[config.mk]
export PLATFORM = asap7
export DESIGN_NAME = program_loader
export DESIGN_NICKNAME = d
export VERILOG_FILES = /design/src/rtl/program_loader.sv
export SDC_FILE = /design/constraint.sdc
export NUM_CORES = 1
export LEC_CHECK = 0
export BUFFER_PORTS_ARGS = -buffer_cell BUFx4_ASAP7_75t_R
export CORE_UTILIZATION = 60
export CORNER = TC
export CTS_BUF_LIST = BUFx8_ASAP7_75t_R BUFx16f_ASAP7_75t_R
export DETAILED_ROUTE_END_ITERATION = 12
export PLACE_DENSITY = 0.89
export SLEW_MARGIN = 20
export SYNTH_ARGS = -nofsm -noshare
export SYNTH_HDL_FRONTEND = slang
export SYNTH_SLANG_ARGS = --single-unit
[constraint.sdc]
# times in ps, capacitances in fF
create_clock -name clock -period 740 [get_ports clock]
set_input_delay 111 -clock clock [delete_from_list [all_inputs] [get_ports clock]]
set_output_delay 111 -clock clock [all_outputs]
set_load 1 [all_outputs]
[src/rtl/program_loader.sv]
// program_loader: receives a length-prefixed program image byte by byte from a
// UART receiver, writes it word by word into a downstream memory, and answers
// the sender with a single acknowledge byte (0xAA = loaded, 0x55 = rejected).
module program_loader #(
    parameter int WORD_NUM = 2048
) (
    input  logic        clock,
    input  logic        reset,
    input  logic        start,
    input  logic        rx_valid,
    input  logic [7:0]  rx_data,
    output logic        mem_write_enable,
    output logic [31:0] mem_address,
    output logic [31:0] mem_write_data,
    output logic        tx_valid,
    output logic [7:0]  tx_data,
    input  logic        tx_ready,
    output logic        busy,
    output logic        done,
    output logic        error
);

    // Word counter must be able to hold WORD_NUM itself (it ends at N).
    localparam int              CW       = $clog2(WORD_NUM + 1);
    localparam logic [CW-1:0]   WORD_ONE = CW'(1);
    localparam logic [31:0]     WORD_MAX = 32'(WORD_NUM);

    localparam logic [2:0] ST_IDLE    = 3'd0;
    localparam logic [2:0] ST_HEADER  = 3'd1;
    localparam logic [2:0] ST_PAYLOAD = 3'd2;
    localparam logic [2:0] ST_ACK     = 3'd3;
    localparam logic [2:0] ST_DONE    = 3'd4;
    localparam logic [2:0] ST_ERROR   = 3'd5;

    logic [2:0]    state_r;
    logic [2:0]    state_next_s;
    logic [1:0]    byte_cnt_r;
    logic [CW-1:0] word_cnt_r;
    logic [CW-1:0] n_r;
    logic [23:0]   partial_r;
    logic          mem_we_r;
    logic [31:0]   mem_addr_r;
    logic [31:0]   mem_data_r;
    logic          tx_valid_r;
    logic [7:0]    tx_data_r;
    logic          busy_r;
    logic          done_r;
    logic          error_r;

    logic [31:0]   word_s;
    logic          rx_take_s;
    logic          last_byte_s;
    logic          last_word_s;
    logic          load_arm_s;

    // The 4th byte completes the word together with the three stored bytes.
    assign word_s      = {rx_data, partial_r};
    assign rx_take_s   = rx_valid && ((state_r == ST_HEADER) || (state_r == ST_PAYLOAD));
    assign last_byte_s = rx_take_s && (byte_cnt_r == 2'd3);
    assign last_word_s = ((word_cnt_r + WORD_ONE) == n_r);
    assign load_arm_s  = start && ((state_r == ST_IDLE) || (state_r == ST_DONE));

    // Next-state decision for the load sequence.
    always_comb begin
        state_next_s = state_r;
        case (state_r)
            ST_IDLE: begin
                if (start) state_next_s = ST_HEADER;
                else       state_next_s = ST_IDLE;
            end
            ST_HEADER: begin
                if (last_byte_s) begin
                    if (word_s == 32'd0)          state_next_s = ST_ACK;
                    else if (word_s > WORD_MAX)   state_next_s = ST_ERROR;
                    else                          state_next_s = ST_PAYLOAD;
                end else begin
                    state_next_s = ST_HEADER;
                end
            end
            ST_PAYLOAD: begin
                if (last_byte_s && last_word_s) state_next_s = ST_ACK;
                else                            state_next_s = ST_PAYLOAD;
            end
            ST_ACK: begin
                if (tx_valid_r && tx_ready) state_next_s = ST_DONE;
                else                        state_next_s = ST_ACK;
            end
            ST_DONE: begin
                if (start) state_next_s = ST_HEADER;
                else       state_next_s = ST_DONE;
            end
            ST_ERROR: begin
                state_next_s = ST_ERROR;
            end
            default: begin
                state_next_s = ST_IDLE;
            end
        endcase
    end

    // State register and status flags registered from the next state.
    always_ff @(posedge clock) begin
        if (reset) begin
            state_r <= ST_IDLE;
            busy_r  <= 1'b0;
            done_r  <= 1'b0;
            error_r <= 1'b0;
        end else begin
            state_r <= state_next_s;
            busy_r  <= (state_next_s == ST_HEADER) || (state_next_s == ST_PAYLOAD) ||
                       (state_next_s == ST_ACK);
            done_r  <= (state_next_s == ST_DONE);
            error_r <= (state_next_s == ST_ERROR);
        end
    end

    // Byte assembly, header length capture and word counting.
    always_ff @(posedge clock) begin
        if (reset) begin
            byte_cnt_r <= 2'd0;
            word_cnt_r <= '0;
            n_r        <= '0;
            partial_r  <= 24'd0;
        end else if (load_arm_s) begin
            byte_cnt_r <= 2'd0;
            word_cnt_r <= '0;
            n_r        <= '0;
            partial_r  <= 24'd0;
        end else if (rx_take_s) begin
            byte_cnt_r <= byte_cnt_r + 2'd1;
            case (byte_cnt_r)
                2'd0:    partial_r[7:0]   <= rx_data;
                2'd1:    partial_r[15:8]  <= rx_data;
                2'd2:    partial_r[23:16] <= rx_data;
                default: partial_r        <= partial_r;
            endcase
            if (byte_cnt_r == 2'd3) begin
                if (state_r == ST_HEADER) n_r <= word_s[CW-1:0];
                else                      word_cnt_r <= word_cnt_r + WORD_ONE;
            end
        end
    end

    // Memory write port: one-cycle strobe after each completed payload word.
    always_ff @(posedge clock) begin
        if (reset) begin
            mem_we_r   <= 1'b0;
            mem_addr_r <= 32'd0;
            mem_data_r <= 32'd0;
        end else if (last_byte_s && (state_r == ST_PAYLOAD)) begin
            mem_we_r   <= 1'b1;
            mem_addr_r <= 32'(word_cnt_r);
            mem_data_r <= word_s;
        end else begin
            mem_we_r   <= 1'b0;
        end
    end

    // Acknowledge byte: raised on entry to ACK/ERROR, dropped on handshake.
    always_ff @(posedge clock) begin
        if (reset) begin
            tx_valid_r <= 1'b0;
            tx_data_r  <= 8'h00;
        end else if (tx_valid_r && tx_ready) begin
            tx_valid_r <= 1'b0;
        end else if ((state_r != ST_ACK) && (state_next_s == ST_ACK)) begin
            tx_valid_r <= 1'b1;
            tx_data_r  <= 8'hAA;
        end else if ((state_r != ST_ERROR) && (state_next_s == ST_ERROR)) begin
            tx_valid_r <= 1'b1;
            tx_data_r  <= 8'h55;
        end
    end

    assign mem_write_enable = mem_we_r;
    assign mem_address      = mem_addr_r;
    assign mem_write_data   = mem_data_r;
    assign tx_valid         = tx_valid_r;
    assign tx_data          = tx_data_r;
    assign busy             = busy_r;
    assign done             = done_r;
    assign error            = error_r;

endmodule

* After elaboration in Yosys (flattened, before gate mapping)
Index checks and enable logic that the tools add are counted.
Storage, ports and cells: register bits 110, output and inout port bits 77, input port bits 13, logic and storage cells 73
Cells by class: add/subtract/negate cells 2, bitwise gates (word level) 2, equality and inequality tests 16, magnitude comparators 1, reductions and logical operators 24, mux-type cells 13
Operator list (count):
- 32-bit by 12-bit greater-than comparator with 1-bit output, second input constant | 1
- 32-bit logical NOT | 1
- 3-bit one-hot mux with 6 select lines | 1
- 8-bit 2-to-1 mux | 2
- 3-bit 2-to-1 mux | 5
- 12-bit by 1-bit adder with 12-bit output, second input constant | 1
- 12-bit == test | 1
- 3-bit by 2-bit == test with 1-bit output, second input constant | 4
- 3-bit == test, second input constant | 4
- 1-bit logical AND | 8
- 2-bit AND reduction | 4
- 3-bit by 1-bit == test with 1-bit output, second input constant | 2
- 3-bit AND reduction | 2
- 1-bit 2-to-1 mux | 5
- 2-bit == test, second input constant | 2
- 1-bit logical OR | 4
- 2-bit OR reduction | 2
- 3-bit logical NOT | 1
- 3-bit by 2-bit != test with 1-bit output, second input constant | 1
- 3-bit != test, second input constant | 1
- 2-bit by 1-bit adder with 2-bit output, second input constant | 1
- 2-bit by 1-bit == test with 1-bit output, second input constant | 1
- 2-bit logical NOT | 1
- 1-bit NOT | 2
- 2-bit nonzero test | 1

* Longest topological paths before layout
Gate-level depths: netlist (run 1).
depth in word-level cells 11, gate-level depth with buffers 9, depth with buffers taken out 7

* Worst setup path before layout (run 1)
No wires, ideal clock.
kind register to register, start point reg word_cnt_r[3], end point reg busy_r (netlist: busy), arrival 346.0 ps, library setup time 20.1 ps, path slack 373.9 ps, path buffers 1, period minus slack after synthesis 366.1 ps, data required time 719.9 ps, cell stages (with the launch flop) 9, cells stage by stage DFFHQNx1 -> BUFx3 -> OR5x1 -> OR3x1 -> OR4x1 -> OA211x2 -> OR4x1 -> NAND2x1 -> OA211x2
On the way: longest elaborated chain between the ends 8, elaborated cells on any way between the ends 10, classes of those cells add/sub: 1; eq/ne: 4; mux: 2; reduce/logical: 3
RTL lines:
- from (decl) | line 38 | logic [CW-1:0] word_cnt_r;
- from (signal assigned) | line 139 | else word_cnt_r <= word_cnt_r + WORD_ONE;
- 12-bit by 1-bit adder with 12-bit output * | line 60 | assign last_word_s = ((word_cnt_r + WORD_ONE) == n_r);
- 12-bit == test * | line 60
- 1-bit logical AND * | line 81 | if (last_byte_s && last_word_s) state_next_s = ST_ACK;
- 1-bit 2-to-1 mux * | line 81
- 3-bit one-hot mux with 6 select lines * | line 66 | case (state_r)
- 3-bit by 1-bit == test with 1-bit output / 3-bit by 2-bit == test with 1-bit output (equally long branches) | line 110 | busy_r <= (state_next_s == ST_HEADER) || (state_next_s == ST_PAYLOAD) ||
- 1-bit logical OR | line 110
- 1-bit logical OR * | line 110
- to (signal assigned) | line 110
- to (decl) | line 46 | logic busy_r;
Every way passes the cells marked *; elsewhere a longest branch is shown, timed or not. A chain may end at the register's enable or synchronous reset.

* Final worst setup path (run 1)
Same ends and word-level chain as after synthesis.

==> results of run 1 <==
[stage by stage]
step                instance area [um^2]  setup slack, ps
finish                              81.3              310
global route                        81.3              301
CTS                                 81.3              313
detailed placement                  78.5              291
global placement                    78.5              296
floorplan                           73.3              374
[logic make-up after synthesis]
group                  Yosys count
XOR/XNOR                        15
flip-flops                     104
other                            1
AND/OR/NAND/NOR                198
buffers and inverters          153
AO/OA/AOI/OAI                  111
[cells in the final DEF (no fill, tap or decap), types with 2 or more instances in the layout]
| master | instances |
|---|---|
| BUFx16f | 2 |
| AND2x2 | 14 |
| AND5x1 | 3 |
| OA211x2 | 82 |
| OR3x1 | 48 |
| XNOR2x2 | 8 |
| OAI21x1 | 4 |
| OR2x2 | 11 |
| AOI21x1 | 6 |
| TIELOx1 | 20 |
| DFFHQNx1 | 104 |
| AND4x1 | 6 |
| INVx1 | 90 |
| NAND2x1 | 67 |
| AO21x1 | 6 |
| INVx2 | 3 |
| OA21x2 | 5 |
| OR4x1 | 9 |
| BUFx4 | 69 |
| AO221x1 | 2 |
| XOR2x2 | 7 |
| BUFx8 | 9 |
| NOR2x1 | 12 |
| BUFx3 | 5 |
| OR5x1 | 9 |
| AND3x1 | 18 |
[routing by layer]
| layer | wire (um) | track usage, % |
|---|---|---|
| M4 | 127 | 2.37 |
| M2 | 476 | 21.5 |
| M6 | 0 | 0 |
| M5 | 56 | 3.93 |
| M7 | 0 | 0 |
| M3 | 704 | 21.4 |
[state kept, by name, summed over array words and instances (netlist names), 2 cells and up]
name / count
byte_cnt_r: 2
mem_address: 12
mem_write_data: 32
state_r: 3
n_r: 12
tx_data: 2
word_cnt_r: 12
partial_r: 24
[power groups by stage]
stage	Sequential (mW)	Combinational, mW	Clock [mW]
5_1_grt	0.169	0.0187	0.128
3_3_place_gp	0.176	0.0172	0
4_1_cts	0.169	0.0176	0.123
3_5_place_dp	0.176	0.0175	0
2_1_floorplan	0.176	0.0155	0
6_report	0.169	0.0178	0.122
[cell type report]
class / count / share of cell area, %
clock inverter: 5 / 0.735
tie: 20 / 1.08
inverter: 90 / 4.86
multi-input combinational: 324 / 41.2
sequential: 104 / 37.3
tap: 80 / 2.87
clock buffer: 11 / 2.73
timing repair buffer: 74 / 9.20
[worst paths after layout]
kind / start / endpoint / slack, ps / cells after the start
worst max-delay path: word_cnt_r[3]$_SDFFE_PP0P_ / busy$_SDFF_PP0_ / 310 / 7
worst min-delay path: tx_data[6]$_SDFFE_PP0P_ / tx_data[6]$_SDFFE_PP0P_ / 61 / 1
worst max register to register: word_cnt_r[3]$_SDFFE_PP0P_ / busy$_SDFF_PP0_ / 310 / 7
worst min register to register: tx_data[6]$_SDFFE_PP0P_ / tx_data[6]$_SDFFE_PP0P_ / 61 / 1
==> summary.md, run 1 <==
| Metric | Value |
|---|---|
| Final core occ | 69.0% |
| Synth cell types | 30 |
| Final Max Tran Viols | 0 |
| Top FF cell, synth | DFFHQNx1 |
| Delay-heaviest family, CP | simple AND/OR/NAND/NOR gates |
| Post-CTS Setup Inserts | 0 |
| Crit path required time | 785 ps |
| Count leader, synth | DFFHQNx1 |
| Syn. warnings | 1 |
| DR WL/cell | 1.93 um |
| Leakage | 84.4 nW |
| Status | completed |
| CP endpoint kind | register |
| Via count | 5071 |
| Post-Syn Instances | 582 |
| FP Rows | 40 |
| Register area | 30.3 um^2 |
| Post-Syn Area | 72.4 um^2 |
| CORE AREA | 118 um^2 |
| Synth top area cells | DFFHQNx1, OA211x2, NAND2x1 |
| Area leader, netlist | DFFHQNx1 |
| Fin crit period | 431 ps |
| Largest buffer count on any clock path | 2 |
| WL final | 1360 um |
| Compound-Gate Fraction of Synth Area | 18.1% |
| TritonCTS clock tree | done |
| Worst slew pin tran | 154 ps |
| Hold buffer count at cts | 0 |
| Inserted Diodes | 0 |
| Num CTS Buffers | 9 |
| PostCTS Resize Cnt | 0 |
| CTS Root Cell | BUFx8 |
| Ports | 90 |
| Power Density | 3800 nW/um^2 |
| Switch share | 23.1% |
| DR pass1 iterations | 3 |
| Layout fillers | 613 |
| Routed vias/inst | 7.16 |
| Area grow syn2layout | 12.2% |
| Final hold vios | 0 |
| Die Area | 169 um^2 |
| Port Buffers | 69 |
| Simple-gate area share of the yosys netlist | 24.8% |
| Clock share of power | 39.5% |
| Post-synthesis adder-cell area fraction | 0% |
| Initial Utilization | 61.5% |
| Inst Count DP | 692 |
| Layout cell share with drive strength beyond 1 | 35.0% |
| Worst Skew | 4.60 ps |
| Combinational cell fraction of total power | 5.8% |
| Chip height | 13.0 um |
| Worst-Skew Late Latency | 57 ps |
| CP max stage delay | 91 ps |
| DR iter-0 viols | 127 |
| Total global routing track utilization | 10.1% |
| Cell-internal power | 237 uW |
| Seq/Total Area, Yosys | 41.9% |
| Residual DRC count | 0 |
| Cell breakdown of the critical path | OR5x1, OR3x1, OR4x1, OA211x2, OR4x1, NAND2x1, OA211x2 |
| Top cell type's share of synthesized area | 41.9% |
| MaxCap Viol Count | 0 |
| Final #Nets | 636 |
| Mean Syn Cell Area | 0.124 um^2 |
| CP bufs+invs | 0 |
| CP startpoint kind | register |
| Fin cells | 708 |
| Crit path arrival time | 476 ps |
| First-pass GRT wire length | 2210 um |
| Area of the multi-input gates | 33.5 um^2 |
| Final Power | 309 uW |
| Relative slew slack | 51.8% |
| Crit-path max FO | 12 |
| Reg clk slew, reported paths | 19 ps |
| Vias in the first global route | 4865 |
| Total clock sinks | 104 |
| RSZ-0062 raised after global routing | no |
| Top cells by count, synth | DFFHQNx1, INVx1, OA211x2 |
| H-Tree Depth | 3 |
| Post-synthesis xor/xnor area fraction | 3.32% |
| Sum Neg Setup Slack | 0 ps |
| DP Wirelength | 995 um |
| CP max-delay cell | OR5x1 |
| Gr ovfl total | 0 |
| Worst VDD drop | 0.00231 V |
| Max Freq | 2.32 GHz |
| Largest family of logic cells by synthesized area | simple AND/OR/NAND/NOR gates |
| Worst hold margin | 60.8 ps |
| Fin crit share | 58.2% |
| Share of power burned in registers | 54.8% |
| Final weighted congestion in routability-driven placement | 0.546 |
| Final setup fails | 0 |
| Largest net degree at the start of global routing | 51 |
| Synth Register Bits | 104 |
| Min-Delay Path Class | register to register |
| Worst Setup Path Type | register to register |
| Post-synthesis async set-or-reset flop share | 0% |
| Detail Route Antenna Nets | 0 |
| DIE WIDTH | 13.0 um |
| NetSw | 71.3 uW |
(Power assumes the default switching activity.)
==> run 2: changes to the inputs <==
--- a/config.mk
+++ b/config.mk
@@ -5,12 +5,13 @@
 export SDC_FILE = /design/constraint.sdc
 export NUM_CORES = 1
 export LEC_CHECK = 0
+export ABC_AREA = 1
 export BUFFER_PORTS_ARGS = -buffer_cell BUFx4_ASAP7_75t_R
-export CORE_UTILIZATION = 60
+export CORE_UTILIZATION = 52
 export CORNER = TC
 export CTS_BUF_LIST = BUFx8_ASAP7_75t_R BUFx16f_ASAP7_75t_R
 export DETAILED_ROUTE_END_ITERATION = 12
-export PLACE_DENSITY = 0.89
+export PLACE_DENSITY = 0.82
 export SLEW_MARGIN = 20
 export SYNTH_ARGS = -nofsm -noshare
 export SYNTH_HDL_FRONTEND = slang
==> constraint.sdc (replaced) <==
# times in ps, capacitances in fF
create_clock -name clock -period 390 [get_ports clock]
set_input_delay 58.5 -clock clock [delete_from_list [all_inputs] [get_ports clock]]
set_output_delay 58.5 -clock clock [all_outputs]
set_load 1 [all_outputs]
==> run 2 against run 1 <==
Cell count is 11% higher. Sequential share of layout area is 2.4 points lower. Synthesized cell count is 8.9% higher. Clock power is 82% higher. Global-route usage is 1.5 points lower. Via count is 0.35% higher. Fmax is 16% higher. Sequential power is 88% higher. Combinational power is 63% higher. Cell area is 7.0% higher. Largest cell class unchanged.
==> summary.md, run 2 <==
| Metric | Value |
|---|---|
| Synth Register Bits | 104 (unchanged) |
| Area grow syn2layout | 13.5% (was 12.2%) |
| Routed wl M4 | 96 um (was 127 um) |
| Commonest non-fill, non-tap cell in the layout | INVx1 (was DFFHQNx1) |
| Worst Setup Path Type | register to register (unchanged) |
| Layout cell share with drive strength beyond 1 | 40.4% (was 35.0%) |
| Final weighted congestion in routability-driven placement | 0.534 (was 0.546) |
| M3 routed WL | 691 um (was 704 um) |
| Post-Syn Area | 76.7 um^2 (was 72.4 um^2) |
| Worst VDD drop | 0.00275 V (was 0.00231 V) |
| Crit-path max FO | 6 (was 12) |
| Vias in the first global route | 4923 (was 4865) |
| Synth cell types | 34 (was 30) |
| Reg clk slew, reported paths | 20 ps (was 19 ps) |
| Num CTS Buffers | 9 (unchanged) |
| CP endpoint kind | register (unchanged) |
| Ports | 90 (unchanged) |
| Area of the multi-input gates | 35.7 um^2 (was 33.5 um^2) |
| Largest net degree at the start of global routing | 47 (was 51) |
| Final #Nets | 703 (was 636) |
| Fin crit share | 95.1% (was 58.2%) |
| Post-synthesis adder-cell area fraction | 0% (unchanged) |
| DIE WIDTH | 14.1 um (was 13.0 um) |
| WL M2 | 515 um (was 476 um) |
| Synth top area cells | DFFHQNx1, OA21x2, INVx1 (was DFFHQNx1, OA211x2, NAND2x1) |
| Worst r2r path cells | 13 (was 7) |
| Final Power | 569 uW (was 309 uW) |
| Status | completed (unchanged) |
| Top cell type's share of synthesized area | 39.6% (was 41.9%) |
| Post-Place Cell Area | 83.5 um^2 (was 78.5 um^2) |
| CP max stage delay | 70 ps (was 91 ps) |
| Worst hold margin | 24.8 ps (was 60.8 ps) |
| Worst Skew | 4.73 ps (was 4.60 ps) |
| H-Tree Depth | 3 (unchanged) |
| Post-synthesis async set-or-reset flop share | 0% (unchanged) |
| CORE AREA | 144 um^2 (was 118 um^2) |
| Commonest cells after routing, fill and taps aside | INVx1, OA21x2, DFFHQNx1, BUFx4, NAND2x1 (was DFFHQNx1, INVx1, OA211x2, BUFx4, NAND2x1) |
| Max Freq | 2.70 GHz (was 2.32 GHz) |
| Worst-Skew Late Latency | 58 ps (was 57 ps) |
| Via count | 5089 (was 5071) |
| Area leader, netlist | DFFHQNx1 (unchanged) |
| Count leader, synth | INVx1 (was DFFHQNx1) |
| Final hold vios | 0 (unchanged) |
| Final setup fails | 0 (unchanged) |
| RSZ-0062 raised after global routing | no (unchanged) |
| Share of power burned in registers | 55.9% (was 54.8%) |
| DR pass1 iterations | 3 (unchanged) |
| Clock share of power | 39.0% (was 39.5%) |
| Crit path arrival time | 414 ps (was 476 ps) |
| Die Area | 200 um^2 (was 169 um^2) |
| Post-synthesis xor/xnor area fraction | 1.48% (was 3.32%) |
| Leakage | 95.1 nW (was 84.4 nW) |
| Syn. warnings | 1 (unchanged) |
| Fin cells | 783 (was 708) |
| Detail Route Antenna Nets | 0 (unchanged) |
| Crit path required time | 433 ps (was 785 ps) |
| Inserted Diodes | 0 (unchanged) |
| Total global routing track utilization | 8.59% (was 10.1%) |
| Routed vias/inst | 6.50 (was 7.16) |
| Largest register FFs | 32 (unchanged) |
| Compound-Gate Fraction of Synth Area | 28.2% (was 18.1%) |
| CP startpoint kind | register (unchanged) |
| DR iter-0 viols | 96 (was 127) |
| Relative slew slack | 56.1% (was 51.8%) |
| CTS Root Cell | BUFx8 (unchanged) |
| Port Buffers | 69 (unchanged) |
| DR WL/cell | 1.74 um (was 1.93 um) |
| Residual DRC count | 0 (unchanged) |
| Layout fillers | 727 (was 613) |
| Largest buffer count on any clock path | 2 (unchanged) |
| Final Max Tran Viols | 0 (unchanged) |
| Power Density | 6540 nW/um^2 (was 3800 nW/um^2) |
| Initial Utilization | 53.3% (was 61.5%) |
| Post-Syn Instances | 634 (was 582) |
| First-pass GRT wire length | 2200 um (was 2210 um) |
| Worst slew pin tran | 141 ps (was 154 ps) |
| Top cells by count, synth | INVx1, OA21x2, DFFHQNx1 (was DFFHQNx1, INVx1, OA211x2) |
| Final instance area | 87.0 um^2 (was 81.3 um^2) |
| NetSw | 137 uW (was 71.3 uW) |
| Mean Syn Cell Area | 0.121 um^2 (was 0.124 um^2) |
| Cell-internal power | 432 uW (was 237 uW) |
| DP Wirelength | 1030 um (was 995 um) |
| Inst Count DP | 761 (was 692) |
| CP max-delay cell | DFFHQNx1 (was OR5x1) |
| Cell breakdown of the critical path | NOR2x2, NAND3x2, NOR2x2, NAND2x2, NOR2x1, AOI21x1, OAI21x1, NAND2x1, NAND2x1, OAI21x1, INVx2, OR3x1, AOI21x1 (was OR5x1, OR3x1, OR4x1, OA211x2, OR4x1, NAND2x1, OA211x2) |
| MaxCap Viol Count | 0 (unchanged) |
| Combinational cell fraction of total power | 5.1% (was 5.8%) |
| Seq/Total Area, Yosys | 39.6% (was 41.9%) |
| FP Rows | 44 (was 40) |
| Top FF cell, synth | DFFHQNx1 (unchanged) |
| WL final | 1360 um (about the same) |
| Fin crit period | 371 ps (was 431 ps) |
| Register area | 30.3 um^2 (unchanged) |
| TritonCTS clock tree | done (unchanged) |
| Chip height | 14.1 um (was 13.0 um) |
| Min-Delay Path Class | primary input to register (was register to register) |
| Simple-gate area share of the yosys netlist | 16.7% (was 24.8%) |
| Largest family of logic cells by synthesized area | compound AO/OA/AOI/OAI gates (was simple AND/OR/NAND/NOR gates) |
| Gr ovfl total | 0 (unchanged) |
| Hold Crit Depth | 2 (was 1) |
| Total clock sinks | 104 (unchanged) |
| Switch share | 24.1% (was 23.1%) |
==> run 2: final cells by class <==
cell class	instances	share of cell area, %
sequential	104	34.9
clock buffer	10	2.18
clock inverter	6	1.14
tap	88	2.95
inverter	127	6.57
multi-input combinational	338	41.0
timing repair buffer	90	10.3
tie	20	1.01
==> run 2: critical path: cells and delay by family (launching register included) <==
kind	cells	cell delay, ps
and+or+nand+nor	8	193
DFF	1	70
AOI/OAI and AO/OA	4	75
buffers and inverters	1	17
==> run 2: timing repair <==
item / 4_1_cts / 5_1_grt
gates resized for setup: 1 / 1
pin swaps: 0 / 2
setup endpoints to repair: 2 / 2
setup buffers: 0 / 6
hold buffers: 0 / 0
==> run 2: per-layer routing <==
metal | up-vias | GRT usage, % | part of all wire, %
M7 | - | 0 | 0
M6 | 0 | 0 | 0
M5 | 0 | 3.40 | 4.4
M4 | 69 | 3.12 | 7.0
M3 | 211 | 18.1 | 51
M2 | 2724 | 17.2 | 38
M1 | 2085 | - | -
==> run 2: cells by family after synthesis <==
family / count (synthesis)
other: 1
buffers and inverters: 191
AOI/OAI and AO/OA: 200
and+or+nand+nor: 131
DFF: 104
xor gates and xnor gates: 7
==> run 2: path summary, 6_finish.rpt <==
check,startpoint,to,slack [ps]
hold reg to reg,tx_data[6]$_SDFFE_PP0P_,tx_data[6]$_SDFFE_PP0P_,53
setup reg to reg,word_cnt_r[3]$_SDFFE_PP0P_,tx_data[5]$_SDFFE_PP0P_,19
hold / removal,reset,tx_data[5]$_SDFFE_PP0P_,25
setup / recovery,word_cnt_r[3]$_SDFFE_PP0P_,tx_data[5]$_SDFFE_PP0P_,19
==> run 2: power by group through the flow <==
stage / logic, mW / registers, mW / clock network, mW
final: 0.0291 / 0.318 / 0.222
after global routing: 0.0307 / 0.318 / 0.233
after CTS: 0.0291 / 0.318 / 0.223
after detailed placement: 0.0291 / 0.331 / 0
after global placement: 0.0288 / 0.331 / 0
after floorplan: 0.0269 / 0.331 / 0
==> run 2: through the flow <==
stage | setup slack [ps] | util [%] | TNS [ps]
after floorplan | 4.75 | - | 0
after global placement | 7.28 | 58.1 | 0
after detailed placement | -5.78 | 58.1 | -10.8
after CTS | 4.90 | 60.1 | 0
after global routing | 4.06 | 60.5 | 0
final | 19.1 | 60.5 | 0
==> run 3: changes to the inputs <==
--- a/config.mk
+++ b/config.mk
@@ -11,7 +11,7 @@
 export CORNER = TC
 export CTS_BUF_LIST = BUFx8_ASAP7_75t_R BUFx16f_ASAP7_75t_R
 export DETAILED_ROUTE_END_ITERATION = 12
-export PLACE_DENSITY = 0.82
+export PLACE_DENSITY_LB_ADDON = 0.05
 export SLEW_MARGIN = 20
 export SYNTH_ARGS = -nofsm -noshare
 export SYNTH_HDL_FRONTEND = slang
==> run 3 against run 2 <==
Flip-flop and latch count unchanged. Register-to-register slack worse by 5 ps. Cell count down 0.64%. Highest routed layer unchanged.
==> summary.md, run 3 (same netlist as run 2, synthesis figures left out) <==
| Metric | Value |
|---|---|
| First-pass GRT wire length | 2260 um (was 2200 um) |
| Min-Delay Path Class | primary input to register (unchanged) |
| RSZ-0062 raised after global routing | no (unchanged) |
| Ports | 90 (unchanged) |
| DR iter-0 viols | 109 (was 96) |
| Largest net degree at the start of global routing | 35 (was 47) |
| Largest register FFs | 32 (unchanged) |
| Power Density | 6330 nW/um^2 (was 6540 nW/um^2) |
| CORE AREA | 144 um^2 (unchanged) |
| Leakage | 93.0 nW (was 95.1 nW) |
| Worst Setup Path Type | register to register (unchanged) |
| Port Buffers | 69 (unchanged) |
| Reg clk slew, reported paths | 19 ps (was 20 ps) |
| Crit path arrival time | 419 ps (was 414 ps) |
| Inserted Diodes | 0 (unchanged) |
| Vias in the first global route | 4854 (was 4923) |
| Worst VDD drop | 0.00221 V (was 0.00275 V) |
| Final setup fails | 0 (unchanged) |
| MaxCap Viol Count | 0 (unchanged) |
| Final #Nets | 698 (was 703) |
| Layout cell share with drive strength beyond 1 | 39.7% (was 40.4%) |
| Total global routing track utilization | 8.78% (was 8.59%) |
| Max Freq | 2.66 GHz (was 2.70 GHz) |
| Area grow syn2layout | 11.6% (was 13.5%) |
| Total clock sinks | 104 (unchanged) |
| Final Power | 542 uW (was 569 uW) |
| WL final | 1380 um (was 1360 um) |
| Num CTS Buffers | 9 (unchanged) |
| Relative slew slack | 56.3% (was 56.1%) |
| H-Tree Depth | 3 (unchanged) |
| Dpl ws | 6.43 ps (was -5.78 ps) |
| Post-CTS Setup Inserts | 0 (unchanged) |
| Worst slew pin tran | 140 ps (was 141 ps) |
| DR pass1 iterations | 4 (was 3) |
| Via count | 5101 (was 5089) |
| Critical Path Source | word_cnt_r[3]$_SDFFE_PP0P_ (unchanged) |
| Detail Route Antenna Nets | 0 (unchanged) |
| Sum Neg Setup Slack | 0 ps (unchanged) |
| Crit-path max FO | 8 (was 6) |
| Final Max Tran Viols | 0 (unchanged) |
| DR WL/cell | 1.77 um (was 1.74 um) |
| DIE WIDTH | 14.1 um (unchanged) |
| Commonest cells after routing, fill and taps aside | INVx1, OA21x2, DFFHQNx1, BUFx4, NAND2x1 (unchanged) |
| Chip height | 14.1 um (unchanged) |
| Largest buffer count on any clock path | 2 (unchanged) |
| Fin crit share | 96.5% (was 95.1%) |
| Final hold vios | 0 (unchanged) |
| Routed vias/inst | 6.56 (was 6.50) |
| FP Rows | 44 (unchanged) |
| Fin crit period | 376 ps (was 371 ps) |
| Final worst setup slack | 13.7 ps (was 19.1 ps) |
| FF-to-FF Start | word_cnt_r[3]$_SDFFE_PP0P_ (unchanged) |
| HP Start | reset (unchanged) |
| CTS Root Cell | BUFx8 (unchanged) |
| Final weighted congestion in routability-driven placement | 0.553 (was 0.534) |
| Worst Skew | 3.81 ps (was 4.73 ps) |
| Status | completed (unchanged) |
| Commonest non-fill, non-tap cell in the layout | INVx1 (unchanged) |
| Crit path required time | 433 ps (about the same) |
| Worst-Skew Late Latency | 56 ps (was 58 ps) |
| CP startpoint kind | register (unchanged) |
| CP endpoint kind | register (unchanged) |
| DP Wirelength | 1040 um (was 1030 um) |
| TritonCTS clock tree | done (unchanged) |
| Worst hold margin | 25.5 ps (was 24.8 ps) |
| Initial Utilization | 53.3% (unchanged) |
| Die Area | 200 um^2 (unchanged) |
| Gr ovfl total | 0 (unchanged) |
| Residual DRC count | 0 (unchanged) |
## run 3: cell types whose count changed in the layout (fill, tap and decap cells not counted), sizes merged
cell,previous run,this run
BUF,100,94
INV,131,134
CKINVDC,2,0
## run 3: final timing paths
kind              cells past startpoint  slack (ps)                            to
hold reg to reg                       1          53  mem_address[10]$_SDFFE_PP0P_
setup reg to reg                     12          14       tx_data[5]$_SDFFE_PP0P_
setup / recovery                     12          14       tx_data[5]$_SDFFE_PP0P_
hold / removal                        2          26       tx_data[5]$_SDFFE_PP0P_
## run 3: metrics by stage
| step | std cells | util [%] | instance area (um^2) |
|---|---|---|---|
| after global placement | 762 | 58.1 | 83.5 |
| after CTS | 778 | 59.5 | 85.5 |
| after detailed placement | 762 | 58.1 | 83.5 |
| final | 778 | 59.6 | 85.6 |
| after global routing | 778 | 59.6 | 85.6 |
| after floorplan | 653 | - | 77.5 |
## run 3: cell type report
cell class,instances,area [um^2]
Clock buffer,9,1.57
Multi-Input combinational cell,338,35.6
Sequential cell,104,30.3
Inverter,127,5.72
Timing Repair Buffer,85,8.44
Tie cell,20,0.875
Clock inverter,7,0.467
Tap cell,88,2.57
Fill cell,794,58.1
## run 3: per-layer routing
layer	track usage (%)	wire length, um	up-vias
M1	-	-	2076
M2	21.2	602	2740
M3	15.7	607	222
M4	2.66	106	63
M5	3.64	61	0
M6	0	0	0
M7	0	0	-
## run 3: power by group
part	switching, mW	internal [mW]	total (mW)
sequential	0.00146	0.317	0.319
clock	0.108	0.0849	0.193
combinational	0.0191	0.0105	0.0297
total	0.129	0.413	0.542
## run 3: repair_timing
| action | CTS | global route |
|---|---|---|
| hold buffers | 0 | 0 |
| setup endpoints to repair | 0 | 2 |
| resized for setup | 0 | 1 |
## run 3: worst max-delay path: stages (launching register included)
cell and delay (ps):
DFFHQNx1 64, NOR2x1 31, NAND3x2 38, NOR3x2 23, NAND2x2 36, OAI21x1 22, NAND2x2 18, XOR2x1 24
NAND2x1 12, OAI21x1 29, INVx2 17, OR3x1 33, AOI21x1 12
